<file path="src/rtl/demux_1t8_32_buf_pkg.sv">
// Package shared by the 1-to-8 32-bit buffered demultiplexer.
// Holds the datapath width, the lane count and the lane-select width.
package demux_1t8_32_buf_pkg;

    localparam int unsigned ALU_WIDTH   = 32;
    localparam int unsigned DEMUX_LANES = 8;
    localparam int unsigned DEMUX_SEL_W = 3;

endpackage : demux_1t8_32_buf_pkg

</file>
<file path="src/rtl/demux_lane_32.sv">
// One-entry output buffer for a single demux lane.
// Ports:
//   clk   - rising-edge clock
//   rst   - asynchronous active-high reset (clears data and valid)
//   load  - store d this cycle (already qualified by the accept and the lane decode)
//   d     - incoming data word
//   ready - consumer takes the held word this cycle
//   q     - held data word (registered, not cleared on drain)
//   valid - buffer holds a word
module demux_lane_32
    import demux_1t8_32_buf_pkg::*;
#(
    parameter int unsigned WIDTH = ALU_WIDTH
) (
    input  logic             clk,
    input  logic             rst,
    input  logic             load,
    input  logic [WIDTH-1:0] d,
    input  logic             ready,
    output logic [WIDTH-1:0] q,
    output logic             valid
);

    logic [WIDTH-1:0] data_q, data_d;
    logic             valid_q, valid_d;

    // A load takes priority over a drain: the drained word leaves and the
    // new word lands in the same cycle, so valid stays set.
    always_comb begin
        data_d  = data_q;
        valid_d = valid_q;
        if (load) begin
            data_d  = d;
            valid_d = 1'b1;
        end else if (valid_q && ready) begin
            valid_d = 1'b0;
        end
    end

    always_ff @(posedge clk or posedge rst) begin
        if (rst) begin
            data_q  <= '0;
            valid_q <= 1'b0;
        end else begin
            data_q  <= data_d;
            valid_q <= valid_d;
        end
    end

    assign q     = data_q;
    assign valid = valid_q;

endmodule : demux_lane_32

</file>
<file path="src/rtl/demux_1t8_32_buf.sv">
// Registered 1-to-8 32-bit demultiplexer with a one-entry buffer per lane.
// Ports:
//   clk, rst          - clock and asynchronous active-high reset
//   x, sel, in_valid  - producer word, destination lane and valid
//   in_ready          - combinational: the lane addressed by sel can take a word
//   q0..q7            - registered lane data
//   out_valid         - bit i set while lane i holds a word
//   out_ready         - bit i: consumer i takes lane i this cycle
//   busy              - any lane holds a word
module demux_1t8_32_buf
    import demux_1t8_32_buf_pkg::*;
#(
    parameter int unsigned WIDTH = ALU_WIDTH,
    parameter int unsigned LANES = DEMUX_LANES
) (
    input  logic                   clk,
    input  logic                   rst,
    input  logic [WIDTH-1:0]       x,
    input  logic [DEMUX_SEL_W-1:0] sel,
    input  logic                   in_valid,
    output logic                   in_ready,
    output logic [WIDTH-1:0]       q0,
    output logic [WIDTH-1:0]       q1,
    output logic [WIDTH-1:0]       q2,
    output logic [WIDTH-1:0]       q3,
    output logic [WIDTH-1:0]       q4,
    output logic [WIDTH-1:0]       q5,
    output logic [WIDTH-1:0]       q6,
    output logic [WIDTH-1:0]       q7,
    output logic [LANES-1:0]       out_valid,
    input  logic [LANES-1:0]       out_ready,
    output logic                   busy
);

    logic             acc;
    logic [LANES-1:0] load_vec;
    logic [WIDTH-1:0] lane_q [LANES];

    // Readiness only looks at the addressed lane; a full lane draining this
    // cycle still accepts (pass-through).
    assign in_ready = !out_valid[sel] || out_ready[sel];
    assign acc      = in_valid && in_ready;

    always_comb begin
        load_vec = '0;
        for (int unsigned i = 0; i < LANES; i++) begin
            load_vec[i] = acc && (sel == DEMUX_SEL_W'(i));
        end
    end

    for (genvar i = 0; i < LANES; i++) begin : g_lane
        demux_lane_32 #(.WIDTH(WIDTH)) u_lane (
            .clk   (clk),
            .rst   (rst),
            .load  (load_vec[i]),
            .d     (x),
            .ready (out_ready[i]),
            .q     (lane_q[i]),
            .valid (out_valid[i])
        );
    end

    assign busy = |out_valid;

    assign q0 = lane_q[0];
    assign q1 = lane_q[1];
    assign q2 = lane_q[2];
    assign q3 = lane_q[3];
    assign q4 = lane_q[4];
    assign q5 = lane_q[5];
    assign q6 = lane_q[6];
    assign q7 = lane_q[7];

endmodule : demux_1t8_32_buf
</file>
<file path="config.mk">
export PLATFORM = asap7
export DESIGN_NAME = demux_1t8_32_buf
export DESIGN_NICKNAME = d
export VERILOG_FILES = /design/src/rtl/demux_1t8_32_buf_pkg.sv /design/src/rtl/demux_lane_32.sv /design/src/rtl/demux_1t8_32_buf.sv
export SDC_FILE = /design/constraint.sdc
export NUM_CORES = 1
export LEC_CHECK = 0
export BUFFER_PORTS_ARGS = -buffer_cell BUFx2_ASAP7_75t_R
export CAP_MARGIN = 20
export CORE_UTILIZATION = 45
export CORNER = WC
export CTS_CLUSTER_SIZE = 30
export DETAILED_ROUTE_END_ITERATION = 6
export GPL_ROUTABILITY_DRIVEN = 0
export HOLD_SLACK_MARGIN = 3.0
export PLACE_DENSITY = 0.82
export SYNTH_ARGS = -nofsm -noshare
export SYNTH_HDL_FRONTEND = slang
export SYNTH_HIERARCHICAL = 1
export SYNTH_MINIMUM_KEEP_SIZE = 0
export SYNTH_SLANG_ARGS = --single-unit
export TNS_END_PERCENT = 50
</file>
<file path="constraint.sdc">
# times in ps, capacitances in fF
create_clock -name clk -period 470 [get_ports clk]
set_clock_uncertainty 15 [all_clocks]
set_input_delay 47 -clock clk [delete_from_list [all_inputs] [get_ports clk]]
set_output_delay 47 -clock clk [all_outputs]
set_load 2 [all_outputs]
</file>
==> results of run 1 <==
per-stage QoR:
step	util [%]	instance area, sq um	hold slack [ps]
4_1_cts	62.6	239	6.64
2_1_floorplan	-	191	23.8
3_3_place_gp	55.8	213	52.0
3_5_place_dp	55.8	213	52.5
5_1_grt	65.1	249	-1.91
6_report	65.1	249	9.78
flip-flops by register name, summed over array words and instances, names as in the netlist:
register and cells:
g_lane.u_lane/q 256, g_lane.u_lane/valid 8
critical path: cells and delay by family, from the launching register on:
kind,cells,cell delay [ps]
DFF,1,96
buffers and inverters,5,150
AOI/OAI and AO/OA,3,125
and+or+nand+nor,3,107
routing by layer:
layer	routed length [microns]	global-route usage, %	share of wire, %
M2	1660	26.8	32
M3	2630	25.8	51
M4	673	3.65	13
M5	213	3.79	4.1
M6	0	0	0
M7	0	0	0
cells by family after synthesis:
kind of cell	share of synthesized area (%)
buf+inv	12.3
compound gates	16.1
other cells	0.200
flops	57.2
simple gates	14.2
report_power, final:
| group | total (mW) | switching [mW] | leakage (nW) | internal (mW) |
|---|---|---|---|---|
| Sequential | 0.775 | 0.112 | 718 | 0.662 |
| Combinational | 0.603 | 0.288 | 1770 | 0.314 |
| Clock | 0.447 | 0.189 | 154 | 0.259 |
synth_stat cells (2+ instances only):
| library cell | count | area (sq um) |
|---|---|---|
| BUFx6f_ASAP7_75t_R | 11 | 1.60 |
| OR4x1_ASAP7_75t_R | 4 | 0.408 |
| TIEHIx1_ASAP7_75t_R | 8 | 0.350 |
| INVx1_ASAP7_75t_R | 277 | 12.1 |
| AND5x1_ASAP7_75t_R | 3 | 0.350 |
| BUFx8_ASAP7_75t_R | 2 | 0.350 |
| BUFx2_ASAP7_75t_R | 8 | 0.583 |
| AO21x1_ASAP7_75t_R | 2 | 0.175 |
| OAI21x1_ASAP7_75t_R | 8 | 0.933 |
| INVx2_ASAP7_75t_R | 10 | 0.583 |
| OA21x2_ASAP7_75t_R | 256 | 26.1 |
| DFFASRHQNx1_ASAP7_75t_R | 264 | 100 |
| BUFx12f_ASAP7_75t_R | 16 | 4.20 |
| AND2x2_ASAP7_75t_R | 3 | 0.262 |
| BUFx3_ASAP7_75t_R | 24 | 2.10 |
| OA211x2_ASAP7_75t_R | 6 | 0.700 |
| AND4x2_ASAP7_75t_R | 4 | 0.467 |
| NAND2x1_ASAP7_75t_R | 261 | 22.8 |
layout make-up:
class | count | area share [%]
inverters | 287 | 5.36
well taps | 144 | 1.69
multi-input cells | 553 | 23.5
clock buffers | 58 | 3.37
flip-flops and latches | 264 | 40.2
repair inverters | 6 | 0.211
clock inverters | 3 | 0.0879
repair buffers | 566 | 21.0
tie cells | 264 | 4.64
path summary, 6_finish.rpt:
path / start / end / depth (start not counted)
worst max-delay path: g_lane[2].u_lane/valid / g_lane[3].u_lane/q[24] / 11
worst min-delay path: rst / g_lane[6].u_lane/q[26] / 3
worst max register to register: g_lane[2].u_lane/valid / g_lane[3].u_lane/q[24] / 11
worst min register to register: g_lane[4].u_lane/valid / g_lane[4].u_lane/valid / 1
max in group asynchronous: rst / g_lane[6].u_lane/valid / 3
min in group clk: in_valid / g_lane[4].u_lane/valid / 5
what timing repair did:
action	CTS	global route
endpoints found under the setup margin	258	263
endpoints found under the hold margin	528	0
pin swaps	11	24
gates cloned	20	18
setup buffers	5	12
hold buffers	130	0
resized for setup	121	142
==> reports/summary.md, run 1 <==
The placeable core region is 382 sq um, and the fraction of layout instances using a drive strength above 1 is 50.9%. Synthesis produced a netlist whose cell count is 1173. The tools report the multi-input combinational cell area as 58.4 sq um.

For the final setup violation count, the log shows 263. The clock insertion delay at the later pin of the skew report came out at 141 ps. The final period demand of the worst path works out to 532 ps. For the pin with the worst max-slew slack, the measured transition is 278 ps. The setup check on the worst reg-to-reg path leaves a slack of -62 ps.

The tools report the cell count after placement as 1901. The overall track demand over capacity in global routing was 12.3%. The tools report the number of clock sinks as 264.

The worst voltage drop across the vdd grid is 2.47 mV, and the number of max-capacitance violations reported is 0. The tools report the count of different cell masters after synthesis as 24. For this configuration, the core starts out at a cell density of 45.8%. The count of nets left with antenna violations once routing finished came out at 0.

Of all nets on the critical path, the largest fanout is 8. The leading cell type in the layout, fill and taps excluded was BUFx2_ASAP7_75t_R. At the end of the flow, the number of nets in the layout was 2022. The average wire length per cell after detail routing is 2.42 microns, and the sequential-to-total area share from yosys stat is 57.2%. Counting the buffers created by CTS gives 34. The first-pass iteration count of the detailed router was 4. OpenSTA, run right after detailed placement, puts the worst setup slack at -60.1 ps. The signal on the critical path passes through INVx2 > NAND2x1 > OA211x2 > OA33x2 > BUFx6f > AND4x2 > INVx5 > BUFx6f > BUFx12f > NAND2x1 > OA21x2.

The run gives 2 as the H-tree level count. The run finished, with violations left. For this run, the top clock speed supported by timing is 1.88 GHz.

STA classifies the critical path startpoint as a flip-flop. TritonCTS built the clock tree. The required time at the worst-slack endpoint is 560 ps. In the synthesized netlist the async set-or-reset flop fraction comes to 100%. Measured against its own limit, the worst slew margin works out to 13.1%.

A synthesized cell averages 0.149 sq um. The run gives -11084 ps as the total negative slack for setup checks. The final antenna diode count was 0; the synthesis-to-finish area growth was 42.3%. The largest individual stage delay along the critical path comes from the cell DFFASRHQNx1_ASAP7_75t_R.

Class of the most critical setup path: reg2reg. The total leakage power was 2640 nW; the final non-filler cell total was 2145. The count of unresolved DRC violations after routing was 0.

The class of the tightest hold or removal check was in2async. Final critical-path share of the clock period: 113%. The clock tree root buffer cell was BUFx4_ASAP7_75t_R.

Among all flip-flop cells after synthesis, the most frequent one is DFFASRHQNx1_ASAP7_75t_R. The first global-routing pass estimated 7.27 mm of wire. The maximum number of buffers from clock root to sink was 3; the smallest setup slack after layout was -62.2 ps.

The number of global-route vias before repair was 12800; the power density normalized to cell area was 7340 nW/um^2. Count of final max-slew check failures: 0. Across the whole layout, storage elements account for 100 sq um. The floorplan die width was 21.7 microns; the number of DRC markers in iteration 0 was 342. The run gives 40 as the count of warnings emitted by yosys. The overall power after layout came out at 1.83 mW. The checks that failed: setup timing.

The count of fill cells added during filler insertion was 1695; the overall via count from detail_route was 14000. Synthesis inferred 264 register bits. For this block, the routed nets add up to 5.18 mm of wire. The run gives 3.17 mm as the sum of net half-perimeters after detailed placement.

The number of primary I/O pins is 312. The run gives 471 sq um as the overall die area. Clock-pin slew was measured on the worst setup and hold paths at 24 ps.

Leaving out fill and tap cells, the most frequent cells in the layout are BUFx2_ASAP7_75t_R, DFFASRHQNx1_ASAP7_75t_R, TIEHIx1_ASAP7_75t_R, INVx1_ASAP7_75t_R, OA21x2_ASAP7_75t_R. After detailed routing, the number of vias per cell comes to 6.54. For this run the aggregate overflow at the end of global routing stands at 0. Entering global routing, the biggest net connects 34 pins.

The run gives 622 ps as the data arrival at the endpoint of the critical path. Port buffering added 311 buffers. On the worst path, the slowest cell contributes a delay of 96 ps. The die is 21.7 microns tall. Setup repair after global routing could not meet its margin everywhere.

In this run the core area contains 72 standard-cell rows. After synthesis the cells add up to 175 sq um. STA classifies the critical path endpoint as a flip-flop. The number of failing hold endpoints at the final stage came out at 0.
Power figures use the tool's default switching activity.
==> inputs of run 2 (changes only) <==
==> constraint.sdc (replaced) <==
# times in ps, capacitances in fF
create_clock -name clk -period 470 [get_ports clk]
set_clock_uncertainty 15 [all_clocks]
set_input_delay 47 -clock clk [delete_from_list [all_inputs] [get_ports clk]]
set_output_delay 47 -clock clk [all_outputs]
set_load 1 [all_outputs]
==> reports/summary.md, run 2 (synthesis results as in run 1) <==
The run finished, with violations left. Violations in the final reports: setup timing (unchanged). The count of final max-slew check failures is 0 (unchanged), and the via density per instance is 6.56 (was 6.54). The count of fill cells added during filler insertion was 1610 (was 1695); the M3 wirelength from detailed routing was 2.61 mm (was 2.63 mm).

Final critical-path share of the clock period: 112% (was 113%). The power density normalized to cell area is 7050 nW/um^2 (was 7340 nW/um^2). For the amount of wire on M4 after detailed routing, the log shows 763 microns (was 673 microns). The worst voltage drop across the vdd grid came out at 2.12 mV (was 2.47 mV). Nature of the critical path endpoint: a flip-flop (unchanged). The number of flip-flops under the largest register name was 256 (unchanged); the final period demand of the worst path was 526 ps (was 532 ps).

The class of the tightest hold or removal check was in2async (unchanged). The tools report the initial cell density of the core as 45.8% (unchanged). The fraction of layout instances using a drive strength above 1 came out at 50.6% (was 50.9%). The largest net degree at the start of global routing came out at 34 (unchanged).

The number of clock sinks came out at 264 (unchanged). The number of buffers created by CTS came out at 31 (was 34). The run gives 27.6% (was 26.8%) as the M2 capacity usage during global routing. The sum of overflow across all layers after global routing is 0 (unchanged).

For the minimum hold slack, the log shows 10.1 ps (was 9.78 ps). The tools report the type of element launching the critical path as a flip-flop (unchanged). The number of failing hold endpoints at the final stage was 0 (unchanged); the count of unresolved DRC violations after routing was 0 (unchanged).

The maximum fanout along the worst path was 8 (unchanged); the overall track demand over capacity in global routing was 12.2% (was 12.3%). Multi-input combinational cell area: 57.3 sq um (was 58.4 sq um). The number of primary I/O pins was 312 (unchanged). Class of the most critical setup path: reg2reg (unchanged). The actual slew at the worst max-slew pin was 278 ps (about the same).

The vertical die dimension is 21.7 microns (unchanged). The cell at the slowest stage of the critical path is DFFASRHQNx1_ASAP7_75t_R (unchanged). The first-pass iteration count of the detailed router is 4 (unchanged). The number of nets still failing antenna checks after routing is 0 (unchanged), and the delay contributed by the slowest stage of the critical path is 97 ps (was 96 ps).

The logs give 1.65 mm (was 1.66 mm) for the routed length on M2 and 13.2% (was 13.1%) for the headroom to the max-slew limit. For the M4 usage in global routing, the log shows 3.36% (was 3.65%). The first element of the critical path was g_lane[2].u_lane/valid (unchanged). The tools report the sum of net half-perimeters after detailed placement as 3.19 mm (was 3.17 mm). Post-route standard cell area excluding fillers: 253 sq um (was 249 sq um). Total length of routed wires: 5.22 mm (was 5.18 mm). The floorplan row count was 72 (unchanged). Total leakage power: 2760 nW (was 2640 nW). For the clock insertion delay at the later pin of the skew report, the log shows 151 ps (was 141 ps).

For the placeable core region, the log shows 382 sq um (unchanged). Commonest cells after routing, fill and taps aside: BUFx2_ASAP7_75t_R, INVx1_ASAP7_75t_R, DFFASRHQNx1_ASAP7_75t_R, TIEHIx1_ASAP7_75t_R, OA21x2_ASAP7_75t_R (was BUFx2_ASAP7_75t_R, DFFASRHQNx1_ASAP7_75t_R, TIEHIx1_ASAP7_75t_R, INVx1_ASAP7_75t_R, OA21x2_ASAP7_75t_R). For the total negative slack for setup checks, the log shows -9553 ps (was -11084 ps). Most heavily used metal layer in global routing: M2 (unchanged). Number of max-capacitance violations reported: 0 (unchanged). The H-tree level count came out at 1 (was 2). The final antenna diode count came out at 0 (unchanged). For the peak clock frequency supported by timing, the log shows 1.90 GHz (was 1.88 GHz). The overall die area was 471 sq um (unchanged); the global-route track usage on M3 was 25.6% (was 25.8%). The tools report the number of DRC markers in iteration 0 as 296 (was 342). CP cell instances: INVx2 > NAND2x1 > OA211x2 > OA33x2 > BUFx6f > AND5x2 > INVx5 > BUFx6f > BUFx4 > NAND2x1 > OA21x2 (was INVx2 > NAND2x1 > OA211x2 > OA33x2 > BUFx6f > AND4x2 > INVx5 > BUFx6f > BUFx12f > NAND2x1 > OA21x2). The maximum number of buffers from clock root to sink is 3 (unchanged). The synthesis-to-finish area growth was 44.4% (was 42.3%); the footprint of the flip-flops and latches was 100 sq um (unchanged). Final setup violation count: 265 (was 263).

The data arrival at the endpoint of the critical path came out at 626 ps (was 622 ps). The number of I/O port buffers was 311 (unchanged). The floorplan die width works out to 21.7 microns (unchanged). For the smallest setup slack after layout, the log shows -56.0 ps (was -62.2 ps). Setup repair after global routing could not meet its margin everywhere. The run gives 7.32 mm (was 7.27 mm) as the global-route wire length before repair. TritonCTS built the clock tree. Overall power after layout: 1.78 mW (was 1.83 mW). For the number of global-route vias before repair, the log shows 12800 (about the same). The average wire length per cell after detail routing was 2.40 microns (was 2.42 microns); the number of nets in the layout was 2056 (was 2022).

The source of the worst register-to-register timing path was g_lane[2].u_lane/valid (unchanged). The required time at the worst-slack endpoint is 570 ps (was 560 ps). Overall via count from detail_route: 14300 (was 14000). The clock tree root buffer cell was BUFx4_ASAP7_75t_R (unchanged). The clock-pin slew on the worst setup and hold paths was 25 ps (was 24 ps); the post-place instance area was 212 sq um (was 213 sq um).

The leading cell type in the layout, fill and taps excluded is BUFx2_ASAP7_75t_R (unchanged).
run 2: critical path, delay by kind of cell, from the launching register on:
family,cells,cell delay [ps]
DFF,1,97
and+or+nand+nor,3,98
AOI/OAI and AO/OA,3,117
buffers and inverters,5,156
run 2: power breakdown:
part | switching, mW | internal [mW] | total (mW)
Sequential | 0.108 | 0.662 | 0.770
Combinational | 0.240 | 0.313 | 0.555
Clock | 0.183 | 0.274 | 0.457
run 2: path summary, 6_finish.rpt:
check | endpoint | slack (ps) | depth (start not counted)
worst max-delay path | g_lane[7].u_lane/q[9] | -56 | 11
worst min-delay path | g_lane[2].u_lane/q[27] | 10 | 4
worst max register to register | g_lane[7].u_lane/q[9] | -56 | 11
worst min register to register | g_lane[5].u_lane/q[12] | 83 | 2
max in group asynchronous | g_lane[3].u_lane/q[9] | 299 | 5
min in group clk | g_lane[1].u_lane/q[14] | 14 | 5
run 2: repair_timing:
item                                    CTS  global route
hold buffers                            140             8
cloned                                   17            19
pin swaps                                 7            27
endpoints found under the setup margin  258           264
gates resized for setup                 126           171
hold endpoints to repair                528            19
setup buffers                            16            36
run 2: area by class of cell:
cell class / count / share of cell area [%]
Clock buffer: 57 / 3.48
Inverter: 287 / 5.29
Multi-Input combinational cell: 553 / 22.7
Sequential cell: 264 / 39.6
Tap cell: 144 / 1.66
Tie cell: 264 / 4.57
Timing Repair Buffer: 606 / 22.6
Timing Repair inverter: 3 / 0.139
run 2: per-stage QoR:
| stage | instances | util (%) | worst slack, ps |
|---|---|---|---|
| 2_1_floorplan | 1429 | - | -10.7 |
| 3_3_place_gp | 1892 | 55.4 | -45.2 |
| 3_5_place_dp | 1892 | 55.4 | -51.2 |
| 4_1_cts | 2122 | 62.5 | -45.1 |
| 5_1_grt | 2178 | 66.1 | -68.6 |
| 6_report | 2178 | 66.1 | -56.0 |
run 2: metal layers:
layer,vias to the layer above,part of all wire [%]
M5,2,3.6
M2,7724,32
M4,236,15
M3,1405,50
M1,4908,-
M6,2,0
M7,-,0.057
==> inputs of run 3 (changes only) <==
--- a/config.mk
+++ b/config.mk
@@ -7,13 +7,16 @@
 export LEC_CHECK = 0
 export BUFFER_PORTS_ARGS = -buffer_cell BUFx2_ASAP7_75t_R
 export CAP_MARGIN = 20
-export CORE_UTILIZATION = 45
+export CELL_PAD_IN_SITES_DETAIL_PLACEMENT = 0
+export CELL_PAD_IN_SITES_GLOBAL_PLACEMENT = 2
+export CORE_UTILIZATION = 33
 export CORNER = WC
 export CTS_CLUSTER_SIZE = 30
 export DETAILED_ROUTE_END_ITERATION = 6
 export GPL_ROUTABILITY_DRIVEN = 0
+export GPL_TIMING_DRIVEN = 0
 export HOLD_SLACK_MARGIN = 3.0
-export PLACE_DENSITY = 0.82
+export PLACE_DENSITY = 0.88
 export SYNTH_ARGS = -nofsm -noshare
 export SYNTH_HDL_FRONTEND = slang
 export SYNTH_HIERARCHICAL = 1
==> reports/summary.md, run 3 (synthesis results as in run 1) <==
CP cell instances: INVx2 > NAND2x1 > OA211x2 > OA33x2 > BUFx6f > AND5x2 > INVx2 > BUFx12f > BUFx12f > OA21x2 (was INVx2 > NAND2x1 > OA211x2 > OA33x2 > BUFx6f > AND5x2 > INVx5 > BUFx6f > BUFx4 > NAND2x1 > OA21x2). The worst voltage drop across the vdd grid was 2.73 mV (was 2.12 mV). The first element of the critical path is g_lane[7].u_lane/valid (was g_lane[2].u_lane/valid). The via density per instance was 6.33 (was 6.56). The number of failing hold endpoints at the final stage is 0 (unchanged), and the floorplan die width is 25.0 microns (was 21.7 microns). Total length of routed wires: 5.26 mm (was 5.22 mm). The tools report the data arrival at the endpoint of the critical path as 578 ps (was 626 ps). The final setup violation count came out at 263 (was 265). The number of global-route vias before repair came out at 12400 (was 12800). The run gives 0 (unchanged) as the final antenna diode count.

The worst hold path passes through 6 cells. The placeable core region was 521 sq um (was 382 sq um). The post-place instance area is 221 sq um (was 212 sq um). Number of I/O port buffers: 309 (was 311). The tools report the number of nets in the layout as 1974 (was 2056). The leading cell type in the layout, fill and taps excluded is BUFx2_ASAP7_75t_R (unchanged).

Sum of net half-perimeters after detailed placement: 3.76 mm (was 3.19 mm). TritonCTS built the clock tree. The synthesis-to-finish area growth came out at 41.9% (was 44.4%). Commonest cells after routing, fill and taps aside: BUFx2_ASAP7_75t_R, DFFASRHQNx1_ASAP7_75t_R, TIEHIx1_ASAP7_75t_R, INVx1_ASAP7_75t_R, OA21x2_ASAP7_75t_R (was BUFx2_ASAP7_75t_R, INVx1_ASAP7_75t_R, DFFASRHQNx1_ASAP7_75t_R, TIEHIx1_ASAP7_75t_R, OA21x2_ASAP7_75t_R).

The logs give 2106 (was 2178) for the final non-filler cell total and 1.96 GHz (was 1.90 GHz) for the peak clock frequency supported by timing. Floorplan row count: 84 (was 72). The capturing element of the worst setup path is g_lane[6].u_lane/q[11] (was g_lane[7].u_lane/q[9]). Maximum number of buffers from clock root to sink: 3 (unchanged). The vertical die dimension is 25.0 microns (was 21.7 microns). Clock tree root buffer cell: BUFx8_ASAP7_75t_R (was BUFx4_ASAP7_75t_R). The overall die area came out at 626 sq um (was 471 sq um). Setup repair after global routing could not meet its margin everywhere. The tools report the minimum hold slack as 12.3 ps (was 10.1 ps).

The delay contributed by the slowest stage of the critical path came out at 105 ps (was 97 ps). For the footprint of the flip-flops and latches, the log shows 100 sq um (unchanged). The final critical-path share of the clock period came out at 108% (was 112%).

The fraction of layout instances using a drive strength above 1 is 47.1% (was 50.6%), and the overall track demand over capacity in global routing is 9.84% (was 12.2%). The placement-stage worst setup slack was -83.3 ps (was -51.2 ps); the maximum fanout along the worst path was 10 (was 8). The sum of overflow across all layers after global routing was 0 (unchanged); the post-route standard cell area excluding fillers was 248 sq um (was 253 sq um). The buffer and inverter count on the worst path works out to 5 (unchanged). The tools report the count of fill cells added during filler insertion as 2590 (was 1610).

The clock insertion delay at the later pin of the skew report is 123 ps (was 151 ps), and the global-route wire length before repair is 7.54 mm (was 7.32 mm). The smallest setup slack after layout is -39.8 ps (was -56.0 ps), and the largest net degree at the start of global routing is 24 (was 34). Number of max-capacitance violations reported: 0 (unchanged).

Total negative slack for setup checks: -7608 ps (was -9553 ps). The run gives 55.8 sq um (was 57.3 sq um) as the multi-input combinational cell area. Reg-to-reg critical path endpoint: g_lane[6].u_lane/q[11] (was g_lane[7].u_lane/q[9]).

Cell at the slowest stage of the critical path: DFFASRHQNx1_ASAP7_75t_R (unchanged). The type of element launching the critical path is a flip-flop (unchanged). The required time at the worst-slack endpoint was 539 ps (was 570 ps).

The first-pass iteration count of the detailed router was 4 (unchanged). The number of clock sinks was 264 (unchanged); the number of buffers created by CTS was 17 (was 31). The number of flip-flops under the largest register name was 256 (unchanged); the average wire length per cell after detail routing was 2.50 microns (was 2.40 microns). H-tree level count: 1 (unchanged). The tools report the total leakage power as 2740 nW (was 2760 nW). Violations in the final reports: setup timing (unchanged).

The count of unresolved DRC violations after routing was 0 (unchanged). The number of nets still failing antenna checks after routing is 0 (unchanged). The flow ran to the end, but the final reports show violations.

The cell count after placement is 1919 (was 1892), and the number of primary I/O pins is 312 (unchanged). The initial cell density of the core is 33.6% (was 45.8%), and the headroom to the max-slew limit is 56.1% (was 13.2%). The power density normalized to cell area was 6840 nW/um^2 (was 7050 nW/um^2); the depth of the worst register-to-register path was 10 (was 11). The overall via count from detail_route is 13300 (was 14300).

The source of the worst register-to-register timing path was g_lane[7].u_lane/valid (was g_lane[2].u_lane/valid). The actual slew at the worst max-slew pin works out to 141 ps (was 278 ps). The critical path depth in cells was 10 (was 11). Nature of the critical path endpoint: a flip-flop (unchanged). Kind of cell with the highest combined delay on the critical path: compound AO/OA/AOI/OAI gates (was buffers and inverters). The share of the core filled with cells was 47.7% (was 66.1%). The class of the tightest hold or removal check was in2reg (was in2async). The tools report the worst setup slack for register-to-register paths as -40 ps (was -56 ps). The tools report the count of final max-slew check failures as 0 (unchanged). The class of the most critical setup path was reg2reg (unchanged). The number of DRC markers in iteration 0 was 231 (was 296); the clock-pin slew on the worst setup and hold paths was 28 ps (was 25 ps). The overall power after layout came out at 1.70 mW (was 1.78 mW). Final period demand of the worst path: 510 ps (was 526 ps).
[run 3: cell types whose count changed in the layout (fill, tap and decap cells not counted), moves of 3 or more]
| cell | before | now |
|---|---|---|
| NAND2x1_ASAP7_75t_R | 195 | 220 |
| INVx3_ASAP7_75t_R | 1 | 6 |
| INVx1_ASAP7_75t_R | 264 | 261 |
| BUFx4_ASAP7_75t_R | 5 | 0 |
| BUFx6f_ASAP7_75t_R | 50 | 13 |
| NAND2x2_ASAP7_75t_R | 66 | 41 |
| BUFx16f_ASAP7_75t_R | 0 | 14 |
| BUFx12f_ASAP7_75t_R | 46 | 80 |
| BUFx2_ASAP7_75t_R | 496 | 426 |
| INVx2_ASAP7_75t_R | 13 | 19 |
| INVx6_ASAP7_75t_R | 6 | 0 |
| BUFx8_ASAP7_75t_R | 42 | 5 |
[run 3: what timing repair did]
item | 4_1_cts | 5_1_grt
endpoints found under the setup margin | 264 | 262
gates resized for setup | 90 | 82
cloned | 16 | 9
pin swaps | 7 | 9
endpoints found under the hold margin | 430 | 0
hold buffers | 100 | 0
setup buffers | 25 | 8
[run 3: worst min path at each step]
stage | start | end | slack, ps
3_3_place_gp | out_ready[2] | g_lane[2].u_lane/valid | 51
4_1_cts | x[25] | g_lane[3].u_lane/q[25] | 9
2_1_floorplan | out_ready[6] | g_lane[6].u_lane/valid | 24
3_5_place_dp | out_ready[2] | g_lane[2].u_lane/valid | 52
5_1_grt | x[27] | g_lane[4].u_lane/q[27] | 8
6_report | out_ready[6] | g_lane[6].u_lane/valid | 12
[run 3: layout make-up]
type	count	area share [%]
sequential	264	40.3
multi-input combinational	553	22.5
timing repair buffer	480	16.9
buffer	61	5.80
inverter	287	5.28
tie	264	4.65
clock buffer	21	2.23
tap	168	1.97
clock inverter	8	0.335
[run 3: power by group]
part           switching [mW]  internal [mW]
Sequential             0.0979          0.662
Combinational           0.233          0.309
Clock                   0.192          0.201
[run 3: worst register-to-register path, delay by kind of cell, from the launching register on]
kind                   cells  stage delay, ps
AO/OA/AOI/OAI              3             153
buffers and inverters      5             147
flip-flops                 1             105
AND/OR/NAND/NOR            2              51
[run 3: metal layers]
| layer | track usage (%) | vias to the layer above | routed length, microns |
|---|---|---|---|
| M6 | 0 | 0 | 0 |
| M3 | 20.4 | 932 | 2560 |
| M2 | 22.7 | 7499 | 1940 |
| M4 | 3.35 | 177 | 601 |
| M5 | 1.58 | 0 | 156 |
| M1 | - | 4730 | - |
| M7 | 0 | - | 0 |
